## config.mk

```make
export PLATFORM = ihp-sg13g2
export DESIGN_NAME = hazard_stall_controller_flat
export DESIGN_NICKNAME = d
export VERILOG_FILES = /design/src/rtl/hazard_stall_controller_if.sv /design/src/rtl/hazard_stall_controller.sv /design/src/flat_wrapper.sv
export SDC_FILE = /design/constraint.sdc
export NUM_CORES = 1
export LEC_CHECK = 0
export ABC_AREA = 0
export BUFFER_PORTS_ARGS = -buffer_cell sg13g2_buf_2
export CAP_MARGIN = 20
export CORE_MARGIN = 22
export CORE_UTILIZATION = 34
export CTS_BUF_LIST = sg13g2_buf_2 sg13g2_buf_4 sg13g2_buf_8
export DETAILED_ROUTE_END_ITERATION = 10
export SLEW_MARGIN = 20
export SYNTH_ARGS = -nofsm -noshare
export SYNTH_HDL_FRONTEND = slang
export SYNTH_SLANG_ARGS = --single-unit
```

## constraint.sdc

```tcl
create_clock -name clk -period 3.2 [get_ports clk]
set_clock_uncertainty 0.1 [all_clocks]
set_input_delay 0.32 -clock clk [delete_from_list [all_inputs] [get_ports clk]]
set_output_delay 0.32 -clock clk [all_outputs]
set_load 0.01 [all_outputs]
```

## src/rtl/hazard_stall_controller_if.sv

```systemverilog
// Hazard control bundle between the pipeline registers and the stall/flush controller.
// master = pipeline side, slave = controller side.
interface hazard_stall_controller_if #(
    parameter int CNT_W = 32
);
    logic [4:0]       IF_ID_RegisterRs1;
    logic [4:0]       IF_ID_RegisterRs2;
    logic             IF_ID_UsesRs1;
    logic             IF_ID_UsesRs2;
    logic             ID_EX_memRead;
    logic [4:0]       ID_EX_RegisterRd;
    logic             EX_BranchTaken;
    logic             EX_MEM_memAccess;
    logic             mem_ready;
    logic             PCWrite;
    logic             IF_ID_Write;
    logic             IF_ID_Flush;
    logic             ID_EX_Write;
    logic             ID_EX_Bubble;
    logic             EX_MEM_Write;
    logic             MEM_WB_Bubble;
    logic [CNT_W-1:0] stall_cycles;
    logic [CNT_W-1:0] flush_cycles;

    modport master (
        output IF_ID_RegisterRs1, IF_ID_RegisterRs2,
        output IF_ID_UsesRs1, IF_ID_UsesRs2,
        output ID_EX_memRead, ID_EX_RegisterRd,
        output EX_BranchTaken, EX_MEM_memAccess, mem_ready,
        input  PCWrite, IF_ID_Write, IF_ID_Flush,
        input  ID_EX_Write, ID_EX_Bubble,
        input  EX_MEM_Write, MEM_WB_Bubble,
        input  stall_cycles, flush_cycles
    );

    modport slave (
        input  IF_ID_RegisterRs1, IF_ID_RegisterRs2,
        input  IF_ID_UsesRs1, IF_ID_UsesRs2,
        input  ID_EX_memRead, ID_EX_RegisterRd,
        input  EX_BranchTaken, EX_MEM_memAccess, mem_ready,
        output PCWrite, IF_ID_Write, IF_ID_Flush,
        output ID_EX_Write, ID_EX_Bubble,
        output EX_MEM_Write, MEM_WB_Bubble,
        output stall_cycles, flush_cycles
    );
endinterface

```

## src/rtl/hazard_stall_controller.sv

```systemverilog
// Stall/flush producer for the 5-stage pipeline: load-use stalls,
// data-memory wait freezes and taken-branch flushes, with saturating counters.
module hazard_stall_controller #(
    parameter int FLUSH_CYCLES = 2,
    parameter int CNT_W        = 32
) (
    input logic                      clk,
    input logic                      reset,
    hazard_stall_controller_if.slave hz
);
    localparam int FC_W = (FLUSH_CYCLES > 1) ? $clog2(FLUSH_CYCLES) : 1;
    localparam logic [FC_W-1:0] FC_LOAD = FC_W'(FLUSH_CYCLES - 1);

    typedef enum logic [1:0] {
        RUN      = 2'd0,
        FLUSH    = 2'd1,
        MEM_WAIT = 2'd2
    } state_t;

    state_t          state_q, state_d;
    logic            ret_flush_q, ret_flush_d;
    logic [FC_W-1:0] cnt_q, cnt_d;
    logic [CNT_W-1:0] stall_q, flush_q;

    logic mem_wait, load_use, in_flush;
    logic act_wait, act_br, act_fl, act_lu;

    logic pc_write, if_id_write, if_id_flush;
    logic id_ex_write, id_ex_bubble;
    logic ex_mem_write, mem_wb_bubble;

    assign mem_wait = hz.EX_MEM_memAccess & ~hz.mem_ready;

    assign load_use = hz.ID_EX_memRead
                    & (hz.ID_EX_RegisterRd != 5'd0)
                    & ((hz.IF_ID_UsesRs1 & (hz.ID_EX_RegisterRd == hz.IF_ID_RegisterRs1))
                     | (hz.IF_ID_UsesRs2 & (hz.ID_EX_RegisterRd == hz.IF_ID_RegisterRs2)));

    // A wait parks the FSM in MEM_WAIT; the flush it interrupted resumes afterwards.
    assign in_flush = (state_q == FLUSH)
                    | ((state_q == MEM_WAIT) & ret_flush_q);

    assign act_wait = mem_wait;
    assign act_br   = ~mem_wait & hz.EX_BranchTaken;
    assign act_fl   = ~mem_wait & ~hz.EX_BranchTaken & in_flush;
    assign act_lu   = ~mem_wait & ~hz.EX_BranchTaken & ~in_flush & load_use;

    always_comb begin
        pc_write      = 1'b1;
        if_id_write   = 1'b1;
        if_id_flush   = 1'b0;
        id_ex_write   = 1'b1;
        id_ex_bubble  = 1'b0;
        ex_mem_write  = 1'b1;
        mem_wb_bubble = 1'b0;
        state_d       = in_flush ? FLUSH : RUN;
        ret_flush_d   = ret_flush_q;
        cnt_d         = cnt_q;
        unique case (1'b1)
            act_wait: begin
                pc_write      = 1'b0;
                if_id_write   = 1'b0;
                id_ex_write   = 1'b0;
                ex_mem_write  = 1'b0;
                mem_wb_bubble = 1'b1;
                state_d       = MEM_WAIT;
                ret_flush_d   = in_flush;
            end
            act_br: begin
                if_id_flush  = 1'b1;
                id_ex_bubble = 1'b1;
                state_d      = (FLUSH_CYCLES > 1) ? FLUSH : RUN;
                cnt_d        = FC_LOAD;
            end
            act_fl: begin
                if_id_flush = 1'b1;
                cnt_d       = cnt_q - FC_W'(1);
                state_d     = (cnt_q == FC_W'(1)) ? RUN : FLUSH;
            end
            act_lu: begin
                pc_write     = 1'b0;
                if_id_write  = 1'b0;
                id_ex_bubble = 1'b1;
            end
            default: begin
            end
        endcase
    end

    always_ff @(posedge clk) begin
        if (reset) begin
            state_q     <= RUN;
            ret_flush_q <= 1'b0;
            cnt_q       <= '0;
        end else begin
            state_q     <= state_d;
            ret_flush_q <= ret_flush_d;
            cnt_q       <= cnt_d;
        end
    end

    // Performance counters stick at all-ones instead of wrapping.
    always_ff @(posedge clk) begin
        if (reset) begin
            stall_q <= '0;
            flush_q <= '0;
        end else begin
            if (!pc_write && (stall_q != '1))
                stall_q <= stall_q + CNT_W'(1);
            if (if_id_flush && (flush_q != '1))
                flush_q <= flush_q + CNT_W'(1);
        end
    end

    assign hz.PCWrite       = pc_write;
    assign hz.IF_ID_Write   = if_id_write;
    assign hz.IF_ID_Flush   = if_id_flush;
    assign hz.ID_EX_Write   = id_ex_write;
    assign hz.ID_EX_Bubble  = id_ex_bubble;
    assign hz.EX_MEM_Write  = ex_mem_write;
    assign hz.MEM_WB_Bubble = mem_wb_bubble;
    assign hz.stall_cycles  = stall_q;
    assign hz.flush_cycles  = flush_q;
endmodule

```

## src/flat_wrapper.sv

```systemverilog
// flat-port wrapper written by rule: the top's interface ports become plain ports
module hazard_stall_controller_flat 
#(
    parameter int FLUSH_CYCLES = 2,
    parameter int CNT_W        = 32
)
  (clk, reset, hz_IF_ID_RegisterRs1, hz_IF_ID_RegisterRs2, hz_IF_ID_UsesRs1, hz_IF_ID_UsesRs2, hz_ID_EX_memRead, hz_ID_EX_RegisterRd, hz_EX_BranchTaken, hz_EX_MEM_memAccess, hz_mem_ready, hz_PCWrite, hz_IF_ID_Write, hz_IF_ID_Flush, hz_ID_EX_Write, hz_ID_EX_Bubble, hz_EX_MEM_Write, hz_MEM_WB_Bubble, hz_stall_cycles, hz_flush_cycles);
  hazard_stall_controller_if #(.CNT_W(CNT_W)) hz_i ();
  input logic clk;
  input logic reset;
  input wire logic [$bits(hz_i.IF_ID_RegisterRs1)-1:0] hz_IF_ID_RegisterRs1;
  input wire logic [$bits(hz_i.IF_ID_RegisterRs2)-1:0] hz_IF_ID_RegisterRs2;
  input wire logic [$bits(hz_i.IF_ID_UsesRs1)-1:0] hz_IF_ID_UsesRs1;
  input wire logic [$bits(hz_i.IF_ID_UsesRs2)-1:0] hz_IF_ID_UsesRs2;
  input wire logic [$bits(hz_i.ID_EX_memRead)-1:0] hz_ID_EX_memRead;
  input wire logic [$bits(hz_i.ID_EX_RegisterRd)-1:0] hz_ID_EX_RegisterRd;
  input wire logic [$bits(hz_i.EX_BranchTaken)-1:0] hz_EX_BranchTaken;
  input wire logic [$bits(hz_i.EX_MEM_memAccess)-1:0] hz_EX_MEM_memAccess;
  input wire logic [$bits(hz_i.mem_ready)-1:0] hz_mem_ready;
  output wire logic [$bits(hz_i.PCWrite)-1:0] hz_PCWrite;
  output wire logic [$bits(hz_i.IF_ID_Write)-1:0] hz_IF_ID_Write;
  output wire logic [$bits(hz_i.IF_ID_Flush)-1:0] hz_IF_ID_Flush;
  output wire logic [$bits(hz_i.ID_EX_Write)-1:0] hz_ID_EX_Write;
  output wire logic [$bits(hz_i.ID_EX_Bubble)-1:0] hz_ID_EX_Bubble;
  output wire logic [$bits(hz_i.EX_MEM_Write)-1:0] hz_EX_MEM_Write;
  output wire logic [$bits(hz_i.MEM_WB_Bubble)-1:0] hz_MEM_WB_Bubble;
  output wire logic [$bits(hz_i.stall_cycles)-1:0] hz_stall_cycles;
  output wire logic [$bits(hz_i.flush_cycles)-1:0] hz_flush_cycles;
  assign hz_i.IF_ID_RegisterRs1 = hz_IF_ID_RegisterRs1;
  assign hz_i.IF_ID_RegisterRs2 = hz_IF_ID_RegisterRs2;
  assign hz_i.IF_ID_UsesRs1 = hz_IF_ID_UsesRs1;
  assign hz_i.IF_ID_UsesRs2 = hz_IF_ID_UsesRs2;
  assign hz_i.ID_EX_memRead = hz_ID_EX_memRead;
  assign hz_i.ID_EX_RegisterRd = hz_ID_EX_RegisterRd;
  assign hz_i.EX_BranchTaken = hz_EX_BranchTaken;
  assign hz_i.EX_MEM_memAccess = hz_EX_MEM_memAccess;
  assign hz_i.mem_ready = hz_mem_ready;
  assign hz_PCWrite = hz_i.PCWrite;
  assign hz_IF_ID_Write = hz_i.IF_ID_Write;
  assign hz_IF_ID_Flush = hz_i.IF_ID_Flush;
  assign hz_ID_EX_Write = hz_i.ID_EX_Write;
  assign hz_ID_EX_Bubble = hz_i.ID_EX_Bubble;
  assign hz_EX_MEM_Write = hz_i.EX_MEM_Write;
  assign hz_MEM_WB_Bubble = hz_i.MEM_WB_Bubble;
  assign hz_stall_cycles = hz_i.stall_cycles;
  assign hz_flush_cycles = hz_i.flush_cycles;
  hazard_stall_controller #(.FLUSH_CYCLES(FLUSH_CYCLES), .CNT_W(CNT_W)) u_core (.clk(clk), .reset(reset), .hz(hz_i));
endmodule
```

==> flow_metrics.tcl, run 1 <==
set metrics [dict create \
    p_leak_nw 781 \
    finalWeightedCongestion 0.533 \
    status "complete, but fails checks" \
    syn_inst 443 \
    hp-class "primary input to register" \
    layout_commonest_cell "buf_2" \
    grt_remaining_overflow 0 \
    final_cell_mix "buf_2 (93), dfrbpq_1 (68), tiehi (68), inv_1 (45), nor2_1 (45)" \
    antenna_found_initial 0 \
    placed_cell_area_mm2 0.00832 \
    drv_cap 0 \
    clk_path_buf_depth 2 \
    worstMarginPinSlew_ns 0.417 \
    cts_tree "done" \
    grt_max_degree 17 \
    track_usage 0.0552 \
    setup_violations 0 \
    hold_viol 0 \
    die_area_mm2 0.0358 \
    clkSinkCount 68 \
    arrival_ns 1.98 \
    n_tap_cell 0 \
    dpl.cell_count 595 \
    seq_area_mm2 0.00333 \
    vias 3430 \
    fin_cells 624 \
    cts_hold_buf 0 \
    fin_tns_setup_ns 0 \
    max_freq_mhz 505 \
    nets 637 \
    synth_flop_cell "dfrbpq_1" \
    cts_htree_levels 4 \
    numCtsBuffers 17 \
    synth_cell_types 33 \
    first_pass_iters 4 \
    setup_ws_ns 1.22 \
    path_clk_slew_ns 0.03 \
    cp_max_fo 8 \
    cts_resized 0 \
    period_needed_ns 1.98 \
    multiInputGateArea_mm2 0.00330 \
    syn_area_per_cell_um2 16.2 \
    yosys_warnings 1 \
    totalWireLength_mm 14.3 \
    num_antenna_cells 0 \
    startpoint_type "register" \
    fin_area_mm2 0.00879 \
    portBuffers 93 \
    fillers 1316 \
    boundaryPins 94 \
    rsz0062_at_grt "false" \
    power_density_mw_per_mm2 215 \
    fp.dieH_um 189 \
    end_kind "register" \
    drcViolationCount 0 \
    num_rows 38 \
    crit_type "register to register" \
    netlist_area_mm2 0.00716 \
    finalPower_mw 1.89 \
    synth.ff_latch_count 68 \
    period_share 0.618 \
    postCtsSetupBuffers 0 \
    coreArea_mm2 0.0208 \
    first_iter_violations 195 \
    ys_seq_area_frac 0.465 \
    slew_headroom 0.834 \
    drv_fanout 1 \
    start_util 0.344 \
    final_antenna_net_count 0 \
    wl_per_cell_um 22.9 \
    grt_pass1_wl_mm 22.6 \
    hpwl_mm 11.4 \
    area_growth_pct 22.6 \
    ir_drop_mv 8.28 \
    dp_slack_ns 1.18 \
    grt_pass1_vias 3520 \
    fp.dieW_um 189 \
    drive_above_1_share 0.189 \
    violations "fanout limit" \
    drv_slew 0 \
    clockRootBuffer "buf_8" \
    insertion_delay_ns 0.23 \
    viasPerCell 5.50 \
    cp_data_required_time_ns 3.21 \
]
==> power breakdown <==
part | switching (mW) | total [mW] | internal, mW
clock network | 0.250 | 0.648 | 0.397
logic | 0.0482 | 0.0767 | 0.0284
registers | 0.00416 | 1.16 | 1.16
total | 0.302 | 1.89 | 1.58
==> stage by stage <==
stage | utilization | hold WS (ns)
global placement | 0.400 | 0.194
detailed placement | 0.400 | 0.197
floorplan | - | 0.181
global route | 0.422 | 0.171
CTS | 0.422 | 0.160
finish | 0.422 | 0.176
==> sequential cells by signal, indices dropped and copies added (netlist names) <==
signal,flops
u_core.cnt_q,1
u_core.hz.flush_cycles,32
u_core.hz.stall_cycles,32
u_core.ret_flush_q,1
u_core.state_q,2
==> kinds of logic after synthesis <==
kind of cell | after synthesis | share of synthesized area
buf+inv | 64 | 0.0727
other cells | 1 | 0.00101
xor+xnor | 37 | 0.0750
compound gates | 60 | 0.0838
simple gates | 206 | 0.285
flops | 68 | 0.465
mux | 7 | 0.0177
==> metal layers <==
metal	wire length [um]	GRT usage
Metal3	5910	0.0845
Metal2	8080	0.143
Metal5	0	0
Metal4	270	0
==> synthesized netlist by cell type, types with 3 or more instances <==
cell      count  area [um2]
buf_2         8        72.6
nand2_1      19         138
a21o_1        9         114
xor2_1       16         232
nor3_1       14         127
or2_1         4        36.3
and3_1        7        88.9
and2_1       10        90.7
inv_1        33         180
nor3_2        4        65.3
xnor2_1      21         305
nor4_1       17         185
and4_1        8         116
mux2_1        7         127
nand4_1      16         174
a21oi_1      31         281
nand2b_1      3        27.2
nor2_1       45         327
dfrbpq_1     68        3330
nand3_1      23         209
buf_8         3        70.8
or4_1         3        43.5
or3_1        15         191
buf_1        17         123
a221oi_1      4        58.1
nor2b_1      12         109
o21ai_1      15         136
nor4_2        4        87.1
==> critical path, stage by stage, from the launching register on <==
cell      delay, ns
dfrbpq_1       0.22
and4_1         0.21
nand4_1        0.28
nor4_2         0.21
or3_1          0.25
buf_1          0.19
buf_1          0.20
or3_1          0.12
a21oi_1        0.06
==> area by class of cell <==
type | instances | area share
sequential | 68 | 0.379
multi-input combinational | 310 | 0.376
timing repair buffer | 116 | 0.115
tie | 68 | 0.0562
clock buffer | 17 | 0.0456
inverter | 33 | 0.0204
clock inverter | 12 | 0.00743
==> final timing paths <==
check | from | end | slack (ns) | depth (start not counted)
max | u_core.hz.stall_cycles[20] | u_core.hz.stall_cycles[1] | 1.22 | 8
min | reset | u_core.hz.flush_cycles[9] | 0.18 | 2
max reg2reg | u_core.hz.stall_cycles[20] | u_core.hz.stall_cycles[1] | 1.22 | 8
min reg2reg | u_core.cnt_q | u_core.cnt_q | 0.21 | 2
Note: power is estimated with default switching activity, not from simulation.
==> run 2, diff against run 1 <==
clock period = 1.86 ns   (was 3.2 ns; I/O delays follow)
==> flow_metrics.tcl, run 2 (synthesis results as in run 1) <==
set metrics [dict create \
    status "complete, but fails checks" \
    violations "fanout limit" \
    drcViolationCount 0 \
    drv_cap 0 \
    dr_wl_metal4_um 177 \
    cp_data_required_time_ns 1.87 \
    wl_metal3_mm 6.48 \
    slew_headroom 0.858 \
    path_buf_inv 1 \
    max_freq_mhz 588 \
    num_rows 38 \
    grt_remaining_overflow 0 \
    clkSinkCount 68 \
    first_pass_iters 6 \
    min_path_cells 3 \
    cts_hold_buf 0 \
    grt_pass1_vias 3552 \
    arrival_ns 1.71 \
    period_share 0.915 \
    finalPower_mw 3.26 \
    drive_above_1_share 0.192 \
    track_usage 0.0568 \
    clockRootBuffer "buf_8" \
    rsz0062_at_grt "false" \
    crit_type "register to register" \
    vias 3535 \
    reg2reg_slack_ns 0.16 \
    viasPerCell 5.51 \
    end_kind "register" \
    fillers 1307 \
    fin_cells 642 \
    hpwl_mm 11.6 \
    cp_top_family "simple AND/OR/NAND/NOR gates" \
    numCtsBuffers 17 \
    final_cell_mix "buf_2 (96), dfrbpq_1 (68), tiehi (68), inv_1 (45), nor2_1 (45)" \
    rr_worst_depth 7 \
    grt_max_degree 17 \
    n_tap_cell 0 \
    dpl.cell_count 613 \
    insertion_delay_ns 0.23 \
    ir_drop_mv 10.8 \
    hp-class "primary input to register" \
    coreArea_mm2 0.0208 \
    crit_chain "nand4_1 > nor4_1 > nand3_1 > buf_1 > nand4_1 > xor2_1 > nor2_1" \
    grt_pass1_wl_mm 23.2 \
    boundaryPins 94 \
    cts_htree_levels 4 \
    fin_util 0.430 \
    totalWireLength_mm 14.7 \
    wl_per_cell_um 22.9 \
    drv_fanout 1 \
    path_clk_slew_ns 0.03 \
    setup_violations 0 \
    area_growth_pct 24.9 \
    endpoint "u_core.hz.flush_cycles[6]" \
    nets 655 \
    power_density_mw_per_mm2 365 \
    layout_commonest_cell "buf_2" \
    clk_path_buf_depth 2 \
    cts_resized 0 \
    cp_slowest_stage_delay_ns 0.34 \
    portBuffers 93 \
    hold_viol 0 \
    final_antenna_net_count 0 \
    first_iter_violations 169 \
    worst-path-stages 7 \
    fp.dieW_um 189 \
    metal2_length_mm 8.06 \
    drv_slew 0 \
    antenna_found_initial 0 \
    cts_tree "done" \
    crit_start "u_core.hz.flush_cycles[14]" \
    fin_tns_setup_ns 0 \
    cp_max_fo 6 \
    cpMostUsedCell "nand4_1" \
    worstMarginPinSlew_ns 0.355 \
    postCtsSetupBuffers 0 \
    finalWeightedCongestion 0.539 \
    crit_path_top_delay_cell "nor4_1" \
    num_antenna_cells 0 \
    fp.dieH_um 189 \
    p_leak_nw 774 \
    start_util 0.344 \
    period_needed_ns 1.70 \
    die_area_mm2 0.0358 \
    r2r_end "u_core.hz.flush_cycles[6]" \
    startpoint_type "register" \
    r2r_start "u_core.hz.flush_cycles[14]" \
]
-- run 2: layout make-up --
type                       instances  area (um2)  share of cell area
timing repair buffer             134        1170               0.131
clock inverter                    12        65.3             0.00730
sequential                        68        3330               0.372
clock buffer                      17         401              0.0448
inverter                          33         180              0.0201
tie                               68         494              0.0552
multi-input combinational        310        3300               0.369
-- run 2: worst min-delay path by stage --
stage / startpoint / to / slack, ns
floorplan: u_core.ret_flush_q / u_core.ret_flush_q / 0.18
global route: hz_EX_BranchTaken / u_core.state_q[0] / 0.11
finish: hz_EX_BranchTaken / u_core.state_q[0] / 0.09
CTS: hz_EX_BranchTaken / u_core.state_q[0] / 0.08
global placement: u_core.ret_flush_q / u_core.ret_flush_q / 0.19
detailed placement: u_core.cnt_q / u_core.cnt_q / 0.20
-- run 2: layer usage --
layer	share of wire	track usage
Metal5	0.00088	0
Metal4	0.012	0
Metal3	0.44	0.0891
Metal2	0.55	0.145
-- run 2: report_power, final --
group,internal [mW],switching [mW]
logic,0.0534,0.0853
registers,1.99,0.00706
clock network,0.683,0.437
-- run 2: worst reg2reg max path, stage by stage (launching register included) --
cell and delay [ns]:
dfrbpq_1 0.22, nand4_1 0.22, nor4_1 0.34, nand3_1 0.28
buf_1 0.18, nand4_1 0.08, xor2_1 0.12, nor2_1 0.04
-- run 2: stage by stage --
stage,instance area (um2),setup slack [ns],hold slack (ns)
after global placement,8480,0.160,0.190
after floorplan,7650,0.352,0.181
after detailed placement,8480,0.130,0.199
after CTS,8940,0.169,0.0790
after global routing,8940,0.0302,0.106
final,8940,0.159,0.0914
